**src/rtl/uart_pkg.sv**
```systemverilog
// State encodings and bit-timing helper shared by the uart_duplex slice.
package uart_pkg;

    localparam logic [2:0] TX_IDLE   = 3'd0;
    localparam logic [2:0] TX_START  = 3'd1;
    localparam logic [2:0] TX_DATA   = 3'd2;
    localparam logic [2:0] TX_PARITY = 3'd3;
    localparam logic [2:0] TX_STOP   = 3'd4;

    localparam logic [2:0] RX_IDLE      = 3'd0;
    localparam logic [2:0] RX_START     = 3'd1;
    localparam logic [2:0] RX_DATA      = 3'd2;
    localparam logic [2:0] RX_PARITY    = 3'd3;
    localparam logic [2:0] RX_STOP      = 3'd4;
    localparam logic [2:0] RX_WAIT_HIGH = 3'd5;

    // Start-bit resample point, measured from the detected falling edge.
    function automatic int unsigned half_bit(input int unsigned clks_per_bit);
        return clks_per_bit / 2;
    endfunction

endpackage

```
**src/rtl/uart_sync2.sv**
```systemverilog
// Two-flop synchronizer for the asynchronous serial input; resets to the idle-high level.
module uart_sync2 (
    input  logic clk,
    input  logic reset,
    input  logic d,
    output logic q
);

    logic meta;

    always_ff @(posedge clk or posedge reset) begin
        if (reset) begin
            meta <= 1'b1;
            q    <= 1'b1;
        end else begin
            meta <= d;
            q    <= meta;
        end
    end

endmodule

```
**src/rtl/uart_duplex.sv**
```systemverilog
// Full-duplex UART with independent TX and RX engines.
// Define UART_PARITY_EN to add an even-parity bit and the parErr output.
module uart_duplex
    import uart_pkg::*;
#(
    parameter int unsigned CLKS_PER_BIT = 54,
    parameter int unsigned DATA_W       = 8,
    parameter int unsigned STOP_BITS    = 1
) (
    input  logic              clk,
    input  logic              reset,
    input  logic              rx,
    output logic              tx,
    input  logic [DATA_W-1:0] idata,
    input  logic              newTxData,
    output logic              txBusy,
    output logic [DATA_W-1:0] odata,
    output logic              newRxData,
    output logic              rxBusy,
`ifdef UART_PARITY_EN
    output logic              parErr,
`endif
    output logic              frameErr
);

    localparam int unsigned CNT_W    = $clog2(CLKS_PER_BIT);
    localparam int unsigned BIT_W    = $clog2(DATA_W);
    localparam int unsigned HALF_BIT = half_bit(CLKS_PER_BIT);

    localparam logic [CNT_W-1:0] BIT_END  = CNT_W'(CLKS_PER_BIT - 1);
    localparam logic [CNT_W-1:0] HALF_END = CNT_W'(HALF_BIT - 1);
    localparam logic [BIT_W-1:0] DATA_END = BIT_W'(DATA_W - 1);
    localparam logic [BIT_W-1:0] STOP_END = BIT_W'(STOP_BITS - 1);

    // ---------------- transmitter ----------------
    logic [2:0]        tx_state;
    logic [CNT_W-1:0]  tx_cnt;
    logic [BIT_W-1:0]  tx_bit;
    logic [DATA_W-1:0] tx_shift;
`ifdef UART_PARITY_EN
    logic              tx_par;
`endif

    always_ff @(posedge clk or posedge reset) begin
        if (reset) begin
            tx_state <= TX_IDLE;
            tx_cnt   <= '0;
            tx_bit   <= '0;
            tx_shift <= '0;
`ifdef UART_PARITY_EN
            tx_par   <= 1'b0;
`endif
            tx       <= 1'b1;
            txBusy   <= 1'b0;
        end else if (tx_state == TX_IDLE) begin
            if (newTxData) begin
                tx_state <= TX_START;
                tx_cnt   <= '0;
                tx_shift <= idata;
`ifdef UART_PARITY_EN
                tx_par   <= ^idata;
`endif
                tx       <= 1'b0;
                txBusy   <= 1'b1;
            end
        end else if (tx_cnt != BIT_END) begin
            tx_cnt <= tx_cnt + 1'b1;
        end else begin
            tx_cnt <= '0;
            case (tx_state)
                TX_START: begin
                    tx_state <= TX_DATA;
                    tx_bit   <= '0;
                    tx       <= tx_shift[0];
                end
                TX_DATA: begin
                    tx_shift <= tx_shift >> 1;
                    if (tx_bit == DATA_END) begin
                        tx_bit <= '0;
`ifdef UART_PARITY_EN
                        tx_state <= TX_PARITY;
                        tx       <= tx_par;
`else
                        tx_state <= TX_STOP;
                        tx       <= 1'b1;
`endif
                    end else begin
                        tx_bit <= tx_bit + 1'b1;
                        tx     <= tx_shift[1];
                    end
                end
`ifdef UART_PARITY_EN
                TX_PARITY: begin
                    tx_state <= TX_STOP;
                    tx       <= 1'b1;
                end
`endif
                TX_STOP: begin
                    if (tx_bit == STOP_END) begin
                        tx_state <= TX_IDLE;
                        tx_bit   <= '0;
                        txBusy   <= 1'b0;
                    end else begin
                        tx_bit <= tx_bit + 1'b1;
                    end
                end
                default: begin
                    tx_state <= TX_IDLE;
                    tx       <= 1'b1;
                    txBusy   <= 1'b0;
                end
            endcase
        end
    end

    // ---------------- receiver ----------------
    logic              rx_s;
    logic              rx_prev;
    logic [2:0]        rx_settle;
    logic [2:0]        rx_state;
    logic [CNT_W-1:0]  rx_cnt;
    logic [BIT_W-1:0]  rx_bit;
    logic [DATA_W-1:0] rx_shift;
`ifdef UART_PARITY_EN
    logic              rx_par_bad;
`endif

    uart_sync2 u_rx_sync (
        .clk   (clk),
        .reset (reset),
        .d     (rx),
        .q     (rx_s)
    );

    always_ff @(posedge clk or posedge reset) begin
        if (reset) begin
            rx_state   <= RX_IDLE;
            rx_cnt     <= '0;
            rx_bit     <= '0;
            rx_shift   <= '0;
            rx_prev    <= 1'b1;
            rx_settle  <= '0;
            rxBusy     <= 1'b0;
            odata      <= '0;
            newRxData  <= 1'b0;
            frameErr   <= 1'b0;
`ifdef UART_PARITY_EN
            rx_par_bad <= 1'b0;
            parErr     <= 1'b0;
`endif
        end else begin
            rx_prev   <= rx_s;
            // Edge detection waits until the synchronizer's reset value has flushed,
            // so a line held low across reset is not mistaken for a start bit.
            rx_settle <= {rx_settle[1:0], 1'b1};
            newRxData <= 1'b0;
            frameErr  <= 1'b0;
`ifdef UART_PARITY_EN
            parErr    <= 1'b0;
`endif
            case (rx_state)
                RX_IDLE: begin
                    if (rx_settle[2] && rx_prev && !rx_s) begin
                        rx_state <= RX_START;
                        rx_cnt   <= '0;
                    end
                end
                RX_START: begin
                    if (rx_cnt == HALF_END) begin
                        rx_cnt <= '0;
                        if (rx_s) begin
                            rx_state <= RX_IDLE;
                        end else begin
                            rx_state <= RX_DATA;
                            rx_bit   <= '0;
                            rxBusy   <= 1'b1;
                        end
                    end else begin
                        rx_cnt <= rx_cnt + 1'b1;
                    end
                end
                RX_DATA: begin
                    if (rx_cnt == BIT_END) begin
                        rx_cnt   <= '0;
                        rx_shift <= {rx_s, rx_shift[DATA_W-1:1]};
                        if (rx_bit == DATA_END) begin
                            rx_bit <= '0;
`ifdef UART_PARITY_EN
                            rx_state <= RX_PARITY;
`else
                            rx_state <= RX_STOP;
`endif
                        end else begin
                            rx_bit <= rx_bit + 1'b1;
                        end
                    end else begin
                        rx_cnt <= rx_cnt + 1'b1;
                    end
                end
`ifdef UART_PARITY_EN
                RX_PARITY: begin
                    if (rx_cnt == BIT_END) begin
                        rx_cnt     <= '0;
                        rx_par_bad <= rx_s ^ (^rx_shift);
                        rx_state   <= RX_STOP;
                    end else begin
                        rx_cnt <= rx_cnt + 1'b1;
                    end
                end
`endif
                RX_STOP: begin
                    if (rx_cnt == BIT_END) begin
                        rx_cnt <= '0;
                        rxBusy <= 1'b0;
                        if (rx_s) begin
                            odata     <= rx_shift;
                            newRxData <= 1'b1;
`ifdef UART_PARITY_EN
                            parErr    <= rx_par_bad;
`endif
                            rx_state  <= RX_IDLE;
                        end else begin
                            frameErr <= 1'b1;
                            rx_state <= RX_WAIT_HIGH;
                        end
                    end else begin
                        rx_cnt <= rx_cnt + 1'b1;
                    end
                end
                RX_WAIT_HIGH: begin
                    if (rx_s) begin
                        rx_state <= RX_IDLE;
                    end
                end
                default: begin
                    rx_state <= RX_IDLE;
                    rxBusy   <= 1'b0;
                end
            endcase
        end
    end

endmodule

```
**config.mk**
```make
export PLATFORM = ihp-sg13g2
export DESIGN_NAME = uart_duplex
export DESIGN_NICKNAME = d
export VERILOG_FILES = /design/src/rtl/uart_pkg.sv /design/src/rtl/uart_sync2.sv /design/src/rtl/uart_duplex.sv
export SDC_FILE = /design/constraint.sdc
export NUM_CORES = 1
export LEC_CHECK = 0
export ABC_AREA = 0
export BUFFER_PORTS_ARGS = -buffer_cell sg13g2_buf_2
export CAP_MARGIN = 10
export CORE_UTILIZATION = 45
export CTS_CLUSTER_DIAMETER = 30
export DETAILED_ROUTE_END_ITERATION = 10
export HOLD_SLACK_MARGIN = 0.02
export PLACE_DENSITY = 0.74
export SLEW_MARGIN = 10
export SYNTH_ARGS = -nofsm -noshare
export SYNTH_HDL_FRONTEND = slang
export SYNTH_SLANG_ARGS = --single-unit
```
**constraint.sdc**
```tcl
create_clock -name clk -period 2.32 [get_ports clk]
set_clock_uncertainty 0.05 [all_clocks]
set_input_delay 0.464 -clock clk [delete_from_list [all_inputs] [get_ports clk]]
set_output_delay 0.464 -clock clk [all_outputs]
set_load 0.02 [all_outputs]
```
### Yosys cells after proc, flatten, opt, wreduce, memory -nomap -nowiden

Cells that the tools add are included.
Widths: inputs -> output; s select.

| storage, ports and cells | value |
|---|---|
| register bits | 59 |
| bits in latches | 0 |
| RAM bits | 0 |
| memory bits (read-only) | 0 |
| word-level logic and storage cells | 128 |
| memories | 0 |

| operators by class | value |
|---|---|
| add/subtract/negate cells | 4 |
| multiply operators | 0 |
| divide/modulo/power cells | 0 |
| magnitude comparators | 0 |
| equal/unequal tests | 25 |
| shift operators | 0 |
| multiplexer cells | 54 |
| bitwise logic cells | 3 |
| reduce and logical (&&, ||, !) cells | 24 |

Operators by type and width:

| operator | count |
|---|---|
| $mux 3 | 18 |
| $mux 6 | 6 |
| $mux 8 | 4 |
| $ne 2x2->1 const B | 9 |
| $pmux 3 s3 | 2 |
| $pmux 6 s3 | 1 |
| $mux 1 | 17 |
| $reduce_and 4->1 | 4 |
| $eq 3x3->1 const B | 5 |
| $pmux 3 s5 | 1 |
| $add 6x1->6 const B | 2 |
| $reduce_and 3->1 | 4 |
| $logic_not 3->1 | 3 |
| $add 3x1->3 const B | 2 |
| $eq 3x1->1 const B | 2 |
| $eq 3x2->1 const B | 2 |
| $eq 6x5->1 const B | 1 |
| $eq 6x6->1 const B | 1 |
| $ne 3x3->1 const B | 2 |
| $ne 6x6->1 const B | 1 |
| $pmux 1 s3 | 2 |
| $pmux 3 s2 | 1 |
| $reduce_and 6->1 | 1 |
| $reduce_bool 3->1 | 2 |
| 10 further kinds | 17 |

### Depth between registers and ports, before layout

Gate-level depths: netlist of the first run.

| depth | value |
|---|---|
| depth after elaboration | 5 |
| gate-level depth with buffers | 7 |

### Modules after synthesis

A second synthesis of the first run with hierarchy kept.

| unflattened totals | value |
|---|---|
| cell total of the unflattened synthesis | 282 |
| area, all modules | 5,237.9 sq um |

Modules (own cells, without submodules):

| module | instances | cells each | area each (sq um) | seq. area each (sq um) |
|---|---|---|---|---|
| uart_duplex | 1 | 277 | 5,118.2 | 2,792.4 |
| uart_sync2 | 1 | 5 | 119.8 | 98.0 |

### Worst setup path before layout of the first run

OpenSTA, ideal clock, no wires.

| path | value |
|---|---|
| path kind | input -> register |
| from | input newTxData |
| to | register tx_shift[7] |
| arrival time | 1.079 ns |
| data required time | 2.148 ns |
| setup slack | 1.069 ns |
| cell stages on the path | 4 |
| path buffers | 0 |
| cell sequence | nor2b_1 a21oi_2 nor3_2 mux2_1 |

| between the ends | value |
|---|---|
| longest elaborated chain between the ends | 2 |

Ends and longest elaborated chain:

| what | line | source |
|---|---|---|
| start, declared | uart_duplex.sv:15 | `input logic newTxData,` |
| $ne 2x2->1 (no line) | - |  |
| $reduce_and 3->1 (no line) | - |  |
| end signal, assigned | uart_duplex.sv:59 | `tx_shift <= idata;` |
| end signal, assigned | uart_duplex.sv:77 | `tx_shift <= tx_shift >> 1;` |
| end, declared | uart_duplex.sv:39 | `logic [DATA_W-1:0] tx_shift;` |

No other way between the ends.
A chain may end at the register's enable or synchronous reset.

### Final worst setup path of the first run

| path | value |
|---|---|
| from | register rx_cnt[0] |
| to | register odata[2] |

| between the ends | value |
|---|---|
| longest elaborated chain between the ends | 2 |

Ends and longest elaborated chain:

| what | line | source |
|---|---|---|
| start, declared | uart_duplex.sv:121 | `logic [CNT_W-1:0] rx_cnt;` |
| start signal, assigned | uart_duplex.sv:179 | `rx_cnt <= rx_cnt + 1'b1;` |
| start signal, assigned | uart_duplex.sv:197 | `rx_cnt <= rx_cnt + 1'b1;` |
| start signal, assigned | uart_duplex.sv:227 | `rx_cnt <= rx_cnt + 1'b1;` |
| $eq 6x6->1 | uart_duplex.sv:212 | `if (rx_cnt == BIT_END) begin` |
| $reduce_and 3->1 (no line) | - |  |
| end signal, assigned | uart_duplex.sv:216 | `odata <= rx_shift;` |
| end, declared | uart_duplex.sv:17 | `output logic [DATA_W-1:0] odata,` |

No other way between the ends.

==> flow_summary.json, run 1 <==
{
  "violations": "max-fanout violations",
  "nNetsFinal": 347,
  "cts_buffer_depth": 2,
  "overflow": 0,
  "powerDensity_mw_per_mm2": 517.7,
  "synth_top_flop_cell": "dfrbpq_1",
  "criticalPathCategory": "reg -> reg",
  "holdBufCountCts": 0,
  "seq_area_frac_synth_pct": 54.78,
  "numClockSinks": 59,
  "fin_cells": 338,
  "max-cap-violations": 0,
  "fp.dieH_microns": 143.3,
  "die_width_microns": 143.3,
  "layout_min_cycle_time_ns": 1.585,
  "p_leak_nw": 371.9,
  "cts_setup_buffers": 0,
  "final_cell_area_sq_mm": 0.005973,
  "crit_fanout": 8,
  "cts-root-buf": "buf_4",
  "fmax_mhz": 630.8,
  "io_pins": 25,
  "drtIter0Drc": 137,
  "tap_cells": 0,
  "cts_tree": "built",
  "ys_ff_latch": 59,
  "avgSynthCellArea_sq_um": 18.64,
  "antenna_cells": 0,
  "rsz0062_at_grt": "no",
  "status": "finished, violations left",
  "synth_top_area_share_pct": 54.78,
  "holdWs_ns": 0.1465,
  "cts_resized": 0,
  "globalRouteTotalUtil_pct": 5.740,
  "antenna_found_initial": 0,
  "synth_cells": 283,
  "placedCellCount": 316,
  "nFillCells": 644,
  "grt_pass1_wl_microns": 13280,
  "finalSetupViolations": 0,
  "syn_to_final_growth_pct": 13.20,
  "gp_congestion": 0.4892,
  "viasPerCell": 6.476,
  "pre_cts_ws_ns": 0.7537,
  "slew_headroom_pct": 78.78,
  "drive_gt1_share_pct": 14.79,
  "wire_per_inst_microns": 23.32,
  "core_region_area_sq_mm": 0.01143,
  "hold_viol_final": 0,
  "synth_area_leader_cell": "dfrbpq_1",
  "netlist_area_sq_mm": 0.005276,
  "dieArea_sq_mm": 0.02053,
  "fin_util_pct": 52.25,
  "synth.distinct_cells": 32,
  "grt_start_max_net_pins": 17,
  "fin_ws_ns": 0.7346,
  "placed_area_sq_mm": 0.005554,
  "multiInputGateArea_sq_mm": 0.002252,
  "fin_crit_sh_pct": 68.33,
  "hpwl_microns": 5868,
  "clkTransAtPathRegs_ns": 0.03,
  "mappedNetlistNets": 295,
  "postRouteAntennaNets": 0,
  "maxSlewViolCount": 0,
  "ys_top_cells_by_area": "dfrbpq_1 55%, mux2_1 11%, o21ai_1 4.6%, nand2_1 2.9%, a21oi_1 2.6%",
  "grt_pass1_vias": 2226,
  "routed_wl_microns": 7881,
  "endpoint_kind": "flip-flop",
  "p_total_mw": 3.092,
  "worst_slew_pin_slew_ns": 0.5322,
  "drc": 0,
  "ctsHtreeMaxLevel": 4,
  "num_rows": 28,
  "yosys_warnings": 1,
  "startpoint_type": "flip-flop",
  "min_path_type": "reg -> reg",
  "drv_fanout": 1,
  "crit_required_ns": 2.48,
  "cts_buffers": 17,
  "first_pass_iters": 4,
  "cp.arrival_ns": 1.74,
  "vias": 2189,
  "peakVddDrop_mv": 5.455,
  "finalSetupTns_ns": 0,
  "placement.io_buffers": 24,
  "initial_utilization_pct": 46.16,
  "regArea_sq_mm": 0.002890,
  "clk_latency_ns": 0.33
}
==> where the power goes <==
part / switching [mW] / total, mW / internal, mW
Sequential: 0.117 / 1.75 / 1.63
Combinational: 0.263 / 0.532 / 0.269
Clock: 0.286 / 0.810 / 0.524
==> flip-flops by register name, summed over array words and instances (netlist names) <==
register and count:
rx_prev 1, frameErr 1, tx 1, tx_bit 3, tx_shift 8, tx_cnt 6
rxBusy 1, newRxData 1, u_rx_sync.meta 1, rx_state 3, rx_cnt 6, rx_bit 3
u_rx_sync.q 1, txBusy 1, rx_settle 3, tx_state 3, rx_shift 8, odata 8
==> cells by family (layout without fill, tap and decap cells) <==
| kind of cell | after synthesis | in the layout | share of synthesized area (%) |
|---|---|---|---|
| xor+xnor | 4 | 4 | 1.100 |
| flops | 59 | 59 | 54.78 |
| other cells | 1 | 1 | 0.1376 |
| simple gates | 111 | 111 | 19.81 |
| compound gates | 57 | 57 | 10.76 |
| buf+inv | 19 | 74 | 2.407 |
| mux | 32 | 32 | 11.00 |
==> Yosys cell counts (2+ instances only) <==
cell,instances
a21o_1,5
a21oi_1,15
a221oi_1,3
a22oi_1,6
and2_1,6
and3_1,3
and4_1,2
buf_1,7
buf_2,3
dfrbpq_1,59
inv_1,9
mux2_1,32
nand2_1,21
nand2b_1,10
nand2b_2,2
nand3_1,11
nand3b_1,4
nand4_1,4
nor2_1,13
nor2b_1,7
nor3_1,9
nor3_2,3
nor4_1,6
o21ai_1,27
or2_1,6
xor2_1,4
==> final timing paths <==
path                               from            to  slack [ns]  cells after the start
min reg2reg                rx_settle[1]  rx_settle[2]        0.15                      0
min                        rx_settle[1]  rx_settle[2]        0.15                      0
min in group asynchronous         reset   rx_state[1]        0.42                      2
max                           rx_cnt[0]      odata[2]        0.73                      4
max in group asynchronous         reset   tx_shift[4]        1.29                      4
max reg2reg                   rx_cnt[0]      odata[2]        0.73                      4
==> per-layer routing <==
metal   track usage (%)  wire length (microns)  vias up  share of wire [%]
Metal2            14.54                   4227      978                 54
Metal5                0                      0        -                  0
Metal4           0.1590                    236        0                3.0
Metal1                -                      -     1167                  -
Metal3            8.915                   3417       44                 43
==> worst max-delay path, stage by stage, from the launching register on <==
cell      delay (ns)
dfrbpq_1        0.23
nor2b_1         0.17
nand4_1         0.38
nor3_2          0.41
mux2_1          0.24
==> layout make-up <==
cell class / instances / area share, %
tie cells: 1 / 0.1215
clock buffers: 17 / 6.561
multi-input cells: 204 / 37.70
repair buffers: 43 / 5.954
inverters: 9 / 0.8202
flip-flops and latches: 59 / 48.39
clock inverters: 5 / 0.4557
==> cells in the final DEF, fill, tap and decap left out <==
cell,instances
dfrbpq_1,59
mux2_1,32
o21ai_1,27
buf_2,24
nand2_1,21
buf_1,19
buf_8,16
a21oi_1,15
inv_1,14
nor2_1,13
nand3_1,11
nand2b_1,10
nor3_1,9
nor2b_1,7
or2_1,6
and2_1,6
nor4_1,6
a22oi_1,6
a21o_1,5
nand4_1,4
nand3b_1,4
xor2_1,4
nor3_2,3
and3_1,3
a221oi_1,3
and4_1,2
nand2b_2,2
or3_1,1
nor2_2,1
nand2_2,1
a21oi_2,1
or3_2,1
buf_4,1
tiehi,1
No activity file was read; power rests on OpenSTA's default activity.
==> run 2: changes to the inputs <==
Settings changed: ABC_AREA 0 to 1.
Clock period 2.32 ns to 1.5 ns, I/O delays scaled along.
==> flow_summary.json, run 2 <==
{
  "core_region_area_sq_mm": 0.01088,
  "antenna_cells": 0,
  "p_leak_nw": 340.7,
  "violations": "max-fanout violations",
  "slew_headroom_pct": 88.81,
  "io_pins": 25,
  "clk_latency_ns": 0.33,
  "yosysMostFrequentCell": "nand2_1",
  "p_total_mw": 5.157,
  "fmax_mhz": 767.3,
  "fin_crit_sh_pct": 86.88,
  "holdWs_ns": 0.03897,
  "min_path_type": "in -> reg",
  "postRouteAntennaNets": 0,
  "maxSlewViolCount": 0,
  "slowest_stage": "dfrbpq_1",
  "rsz0062_at_grt": "no",
  "syn_to_final_growth_pct": 14.43,
  "overflow": 0,
  "cts_buffers": 17,
  "fin_cells": 408,
  "powerDensity_mw_per_mm2": 872.1,
  "synth_area_leader_cell": "dfrbpq_1",
  "largestRegisters": "odata (8), rx_shift (8), tx_shift (8)",
  "crit_family": "simple AND/OR/NAND/NOR gates",
  "crit_fanout": 8,
  "drive_gt1_share_pct": 13.48,
  "antenna_found_initial": 0,
  "peakVddDrop_mv": 12.20,
  "regToRegStartpoint": "rx_cnt[3]",
  "status": "finished, violations left",
  "gp_congestion": 0.4802,
  "crit_top_cell": "nand2_1",
  "cts_buffer_depth": 2,
  "drtIter0Drc": 111,
  "netlist_area_sq_mm": 0.005167,
  "grt_start_max_net_pins": 17,
  "viasPerCell": 5.657,
  "min_to": "u_rx_sync.meta",
  "nNetsFinal": 417,
  "synth_cells": 347,
  "hold_start": "rx",
  "endpoint_kind": "flip-flop",
  "holdBufCountCts": 0,
  "wire_per_inst_microns": 19.27,
  "first_pass_iters": 4,
  "dieArea_sq_mm": 0.02021,
  "cts_tree": "built",
  "worst-path-buf-inv": 3,
  "numClockSinks": 59,
  "hpwl_microns": 5989,
  "worst_slew_pin_slew_ns": 0.2806,
  "grt_pass1_vias": 2352,
  "drc": 0,
  "cts_resized": 0,
  "mappedNetlistNets": 359,
  "ys_ff_latch": 59,
  "cts_setup_buffers": 0,
  "placement.io_buffers": 24,
  "layout_commonest_cell": "nand2_1",
  "placedCellCount": 386,
  "cp.arrival_ns": 1.45,
  "finalSetupViolations": 0,
  "initial_utilization_pct": 47.51,
  "clkTransAtPathRegs_ns": 0.03,
  "die_width_microns": 142.2,
  "mostFrequentLayoutCells": "83 x nand2_1, 59 x dfrbpq_1, 53 x inv_1",
  "cpPeakStageDelay_ns": 0.20,
  "min_path_cells": 2,
  "reg2reg_to": "odata[4]",
  "drv_fanout": 1,
  "pre_cts_ws_ns": 0.1818,
  "crit_required_ns": 1.65,
  "ys_top_cells_by_area": "dfrbpq_1 56%, nand2_1 12%, o21ai_1 8.1%, inv_1 5.2%, nor2_1 4.2%",
  "max-cap-violations": 0,
  "num_rows": 27,
  "synth_top_flop_cell": "dfrbpq_1",
  "yosys_warnings": 1,
  "hold_viol_final": 0,
  "synth_top_area_share_pct": 55.93,
  "routed_wl_microns": 7864,
  "avgSynthCellArea_sq_um": 14.89,
  "seq_area_frac_synth_pct": 55.93,
  "ff2ff_setup_slack_ns": 0.20,
  "cts-root-buf": "buf_4",
  "layout_min_cycle_time_ns": 1.303,
  "tap_cells": 0,
  "globalRouteTotalUtil_pct": 5.856,
  "grt_pass1_wl_microns": 13260,
  "criticalPathCategory": "reg -> reg",
  "finalSetupTns_ns": 0,
  "startpoint_type": "flip-flop",
  "synth_top_cells_by_count": "83 x nand2_1, 59 x dfrbpq_1, 49 x inv_1",
  "fin_ws_ns": 0.1967,
  "ctsHtreeMaxLevel": 4,
  "vias": 2308,
  "synth.distinct_cells": 23,
  "fp.dieH_microns": 142.2,
  "crit_chain": "inv_1 -> nand2_1 -> nor2_1 -> nand2_1 -> inv_2 -> nand3_1 -> buf_1 -> o21ai_1",
  "reg2reg_depth": 8
}
-- run 2: metal layers --
metal | global-route usage (%) | wire length, microns | vias to the layer above
Metal5 | 0 | 0 | -
Metal4 | 0.04615 | 150 | 0
Metal3 | 8.635 | 3267 | 39
Metal2 | 15.55 | 4445 | 998
Metal1 | - | - | 1271
-- run 2: cells by family (layout without fill, tap and decap cells) --
family | after synthesis | count (layout) | synth area share [%]
flip-flops | 59 | 59 | 55.93
XOR/XNOR | 3 | 3 | 0.8427
other | 1 | 1 | 0.1405
buffers and inverters | 57 | 118 | 6.707
AO/OA/AOI/OAI | 64 | 64 | 11.30
AND/OR/NAND/NOR | 163 | 163 | 25.07
-- run 2: worst max path at each step --
stage                      from         to  cells after the start
finish                rx_cnt[3]   odata[4]                      8
global route          rx_cnt[3]   odata[4]                      8
CTS                 rx_state[0]  rx_cnt[0]                      6
detailed placement  rx_state[1]  rx_cnt[1]                      7
global placement      rx_cnt[3]   odata[4]                      8
floorplan                 reset   frameErr                      1
-- run 2: report_power, final --
part	internal (mW)	switching, mW
clock	0.812	0.440
combinational	0.401	0.762
sequential	2.59	0.157
-- run 2: area by class of cell --
cell class / count / area (sq um)
Clock buffer: 17 / 391.9
Tie cell: 1 / 7.258
Timing Repair Buffer: 45 / 381.0
Multi-Input combinational cell: 230 / 1929
Clock inverter: 5 / 27.22
Sequential cell: 59 / 2890
Inverter: 51 / 286.7
Fill cell: 606 / 4962
-- run 2: stage by stage --
step / utilization [%] / instance area, sq um
2_1_floorplan: - / 5169
3_5_place_dp: 50.47 / 5489
4_1_cts: 54.32 / 5908
5_1_grt: 54.37 / 5913
6_report: 54.37 / 5913
3_3_place_gp: 50.47 / 5489
==> run 3: changes to the inputs <==
Settings changed: CORE_UTILIZATION 45 to 25, PLACE_DENSITY 0.74 to 0.49.
==> flow_summary.json, run 3 (synthesis gave the netlist of run 2 again) <==
{
  "status": "finished, violations left",
  "violations": "max-fanout violations",
  "cpPeakStageDelay_ns": 0.19,
  "fin_cells": 408,
  "layout_min_cycle_time_ns": 1.246,
  "crit_chain": "inv_1 -> nand2_1 -> nor2_1 -> nand2_1 -> inv_2 -> nand3_1 -> buf_1 -> o21ai_1",
  "slowest_stage": "dfrbpq_1",
  "cp.arrival_ns": 1.35,
  "power_frac_clock_pct": 36.0,
  "cts-root-buf": "buf_8",
  "fin_crit_sh_pct": 83.04,
  "grt_pass1_vias": 2490,
  "gp_congestion": 0.4822,
  "wl_metal2_microns": 4004,
  "ff2ff_setup_slack_ns": 0.25,
  "nNetsFinal": 417,
  "max-cap-violations": 0,
  "overflow": 0,
  "drtIter0Drc": 78,
  "fmax_mhz": 802.8,
  "crit_family": "simple AND/OR/NAND/NOR gates",
  "swShare_pct": 24.17,
  "min_path_type": "in -> reg",
  "powerDensity_mw_per_mm2": 967.6,
  "rsz0062_at_grt": "no",
  "antenna_found_initial": 0,
  "regToRegStartpoint": "rx_cnt[3]",
  "viasPerCell": 5.525,
  "worst_slew_pin_slew_ns": 0.2357,
  "layout_commonest_cell": "nand2_1",
  "io_pins": 25,
  "grt_pass1_wl_microns": 13580,
  "cts_resized": 0,
  "criticalPathCategory": "reg -> reg",
  "finalSetupTns_ns": 0,
  "initial_utilization_pct": 25.83,
  "ctsHtreeMaxLevel": 4,
  "die_width_microns": 178.8,
  "syn_to_final_growth_pct": 21.28,
  "vias": 2254,
  "clkTransAtPathRegs_ns": 0.03,
  "tap_cells": 0,
  "wire_per_inst_microns": 19.38,
  "pre_cts_ws_ns": 0.2336,
  "hold_start": "rx",
  "largestRegisters": "odata (8), rx_shift (8), tx_shift (8)",
  "placedCellCount": 386,
  "core_region_area_sq_mm": 0.02001,
  "crit_required_ns": 1.60,
  "mostFrequentLayoutCells": "83 x nand2_1, 59 x dfrbpq_1, 53 x inv_1",
  "numClockSinks": 59,
  "sequentialPowerShare_pct": 45.2,
  "clk_latency_ns": 0.29,
  "placement.io_buffers": 24,
  "p_total_mw": 6.064,
  "cts_buffers": 17,
  "cts_setup_buffers": 0,
  "maxSlewViolCount": 0,
  "num_rows": 37,
  "min_to": "u_rx_sync.meta",
  "peakVddDrop_mv": 93.34,
  "drv_fanout": 1,
  "first_pass_iters": 4,
  "crit_top_cell": "nand2_1",
  "cts_buffer_depth": 2,
  "slew_headroom_pct": 90.60,
  "power_switching_mw": 1.466,
  "drc": 0,
  "reg2reg_to": "odata[3]",
  "holdBufCountCts": 0,
  "reg2reg_depth": 8,
  "postRouteAntennaNets": 0,
  "fin_util_pct": 31.33,
  "startpoint_type": "flip-flop",
  "final_cell_area_sq_mm": 0.006267,
  "finalSetupViolations": 0,
  "intPower_mw": 4.597,
  "pwr-share-comb_pct": 18.8,
  "routed_wl_microns": 7909,
  "holdWs_ns": 0.07251,
  "fp.dieH_microns": 178.8,
  "cts_tree": "built",
  "p_leak_nw": 891.8,
  "placed_area_sq_mm": 0.005490,
  "crit_fanout": 8,
  "grt_start_max_net_pins": 17,
  "drive_gt1_share_pct": 14.22,
  "globalRouteTotalUtil_pct": 3.748,
  "endpoint_kind": "flip-flop",
  "hold_viol_final": 0,
  "fin_ws_ns": 0.2544,
  "hpwl_microns": 5917,
  "metal4_length_microns": 14,
  "worst-path-buf-inv": 3,
  "wl_metal3_microns": 3890,
  "min_path_cells": 2,
  "dieArea_sq_mm": 0.03196,
  "antenna_cells": 0
}
-- run 3: changes by cell type in the layout (fill, tap and decap cells not counted) --
cell,change
a21oi_2,-1
buf_8,-15
buf_2,+5
a21oi_1,+1
buf_4,-2
buf_1,-4
buf_16,+16
-- run 3: power by group through the flow --
stage / logic [mW] / clock network, mW / registers (mW)
after floorplan: 0.877 / 0 / 2.73
after global placement: 1.14 / 0 / 2.76
after detailed placement: 1.14 / 0 / 2.76
after CTS: 1.15 / 2.22 / 2.74
after global routing: 1.32 / 2.29 / 2.78
final: 1.14 / 2.18 / 2.74
-- run 3: layout make-up --
cell class,instances,area [sq um]
Clock buffer,17,749.3
Clock inverter,5,27.22
Fill cell,1336,13740
Inverter,51,286.7
Multi-Input combinational cell,230,1923
Sequential cell,59,2890
Tie cell,1,7.258
Timing Repair Buffer,45,382.8
-- run 3: metal layers --
metal	GRT usage [%]	share of wire (%)	vias to the layer above
Metal2	8.332	51	980
Metal1	-	-	1268
Metal5	0	0	-
Metal4	0	0.18	0
Metal3	6.774	49	6
-- run 3: worst max-delay path by stage --
stage / from / cells past startpoint / to
floorplan: reset / 1 / frameErr
global placement: rx_cnt[3] / 8 / odata[3]
detailed placement: rx_cnt[3] / 8 / odata[2]
CTS: rx_cnt[3] / 8 / odata[4]
global route: rx_cnt[3] / 8 / odata[4]
finish: rx_cnt[3] / 8 / odata[3]
-- run 3: worst register-to-register path, stage by stage (launching register included) --
cell      delay, ns
dfrbpq_1       0.19
inv_1          0.06
nand2_1        0.06
nor2_1         0.06
nand2_1        0.15
inv_2          0.06
nand3_1        0.18
buf_1          0.19
o21ai_1        0.11
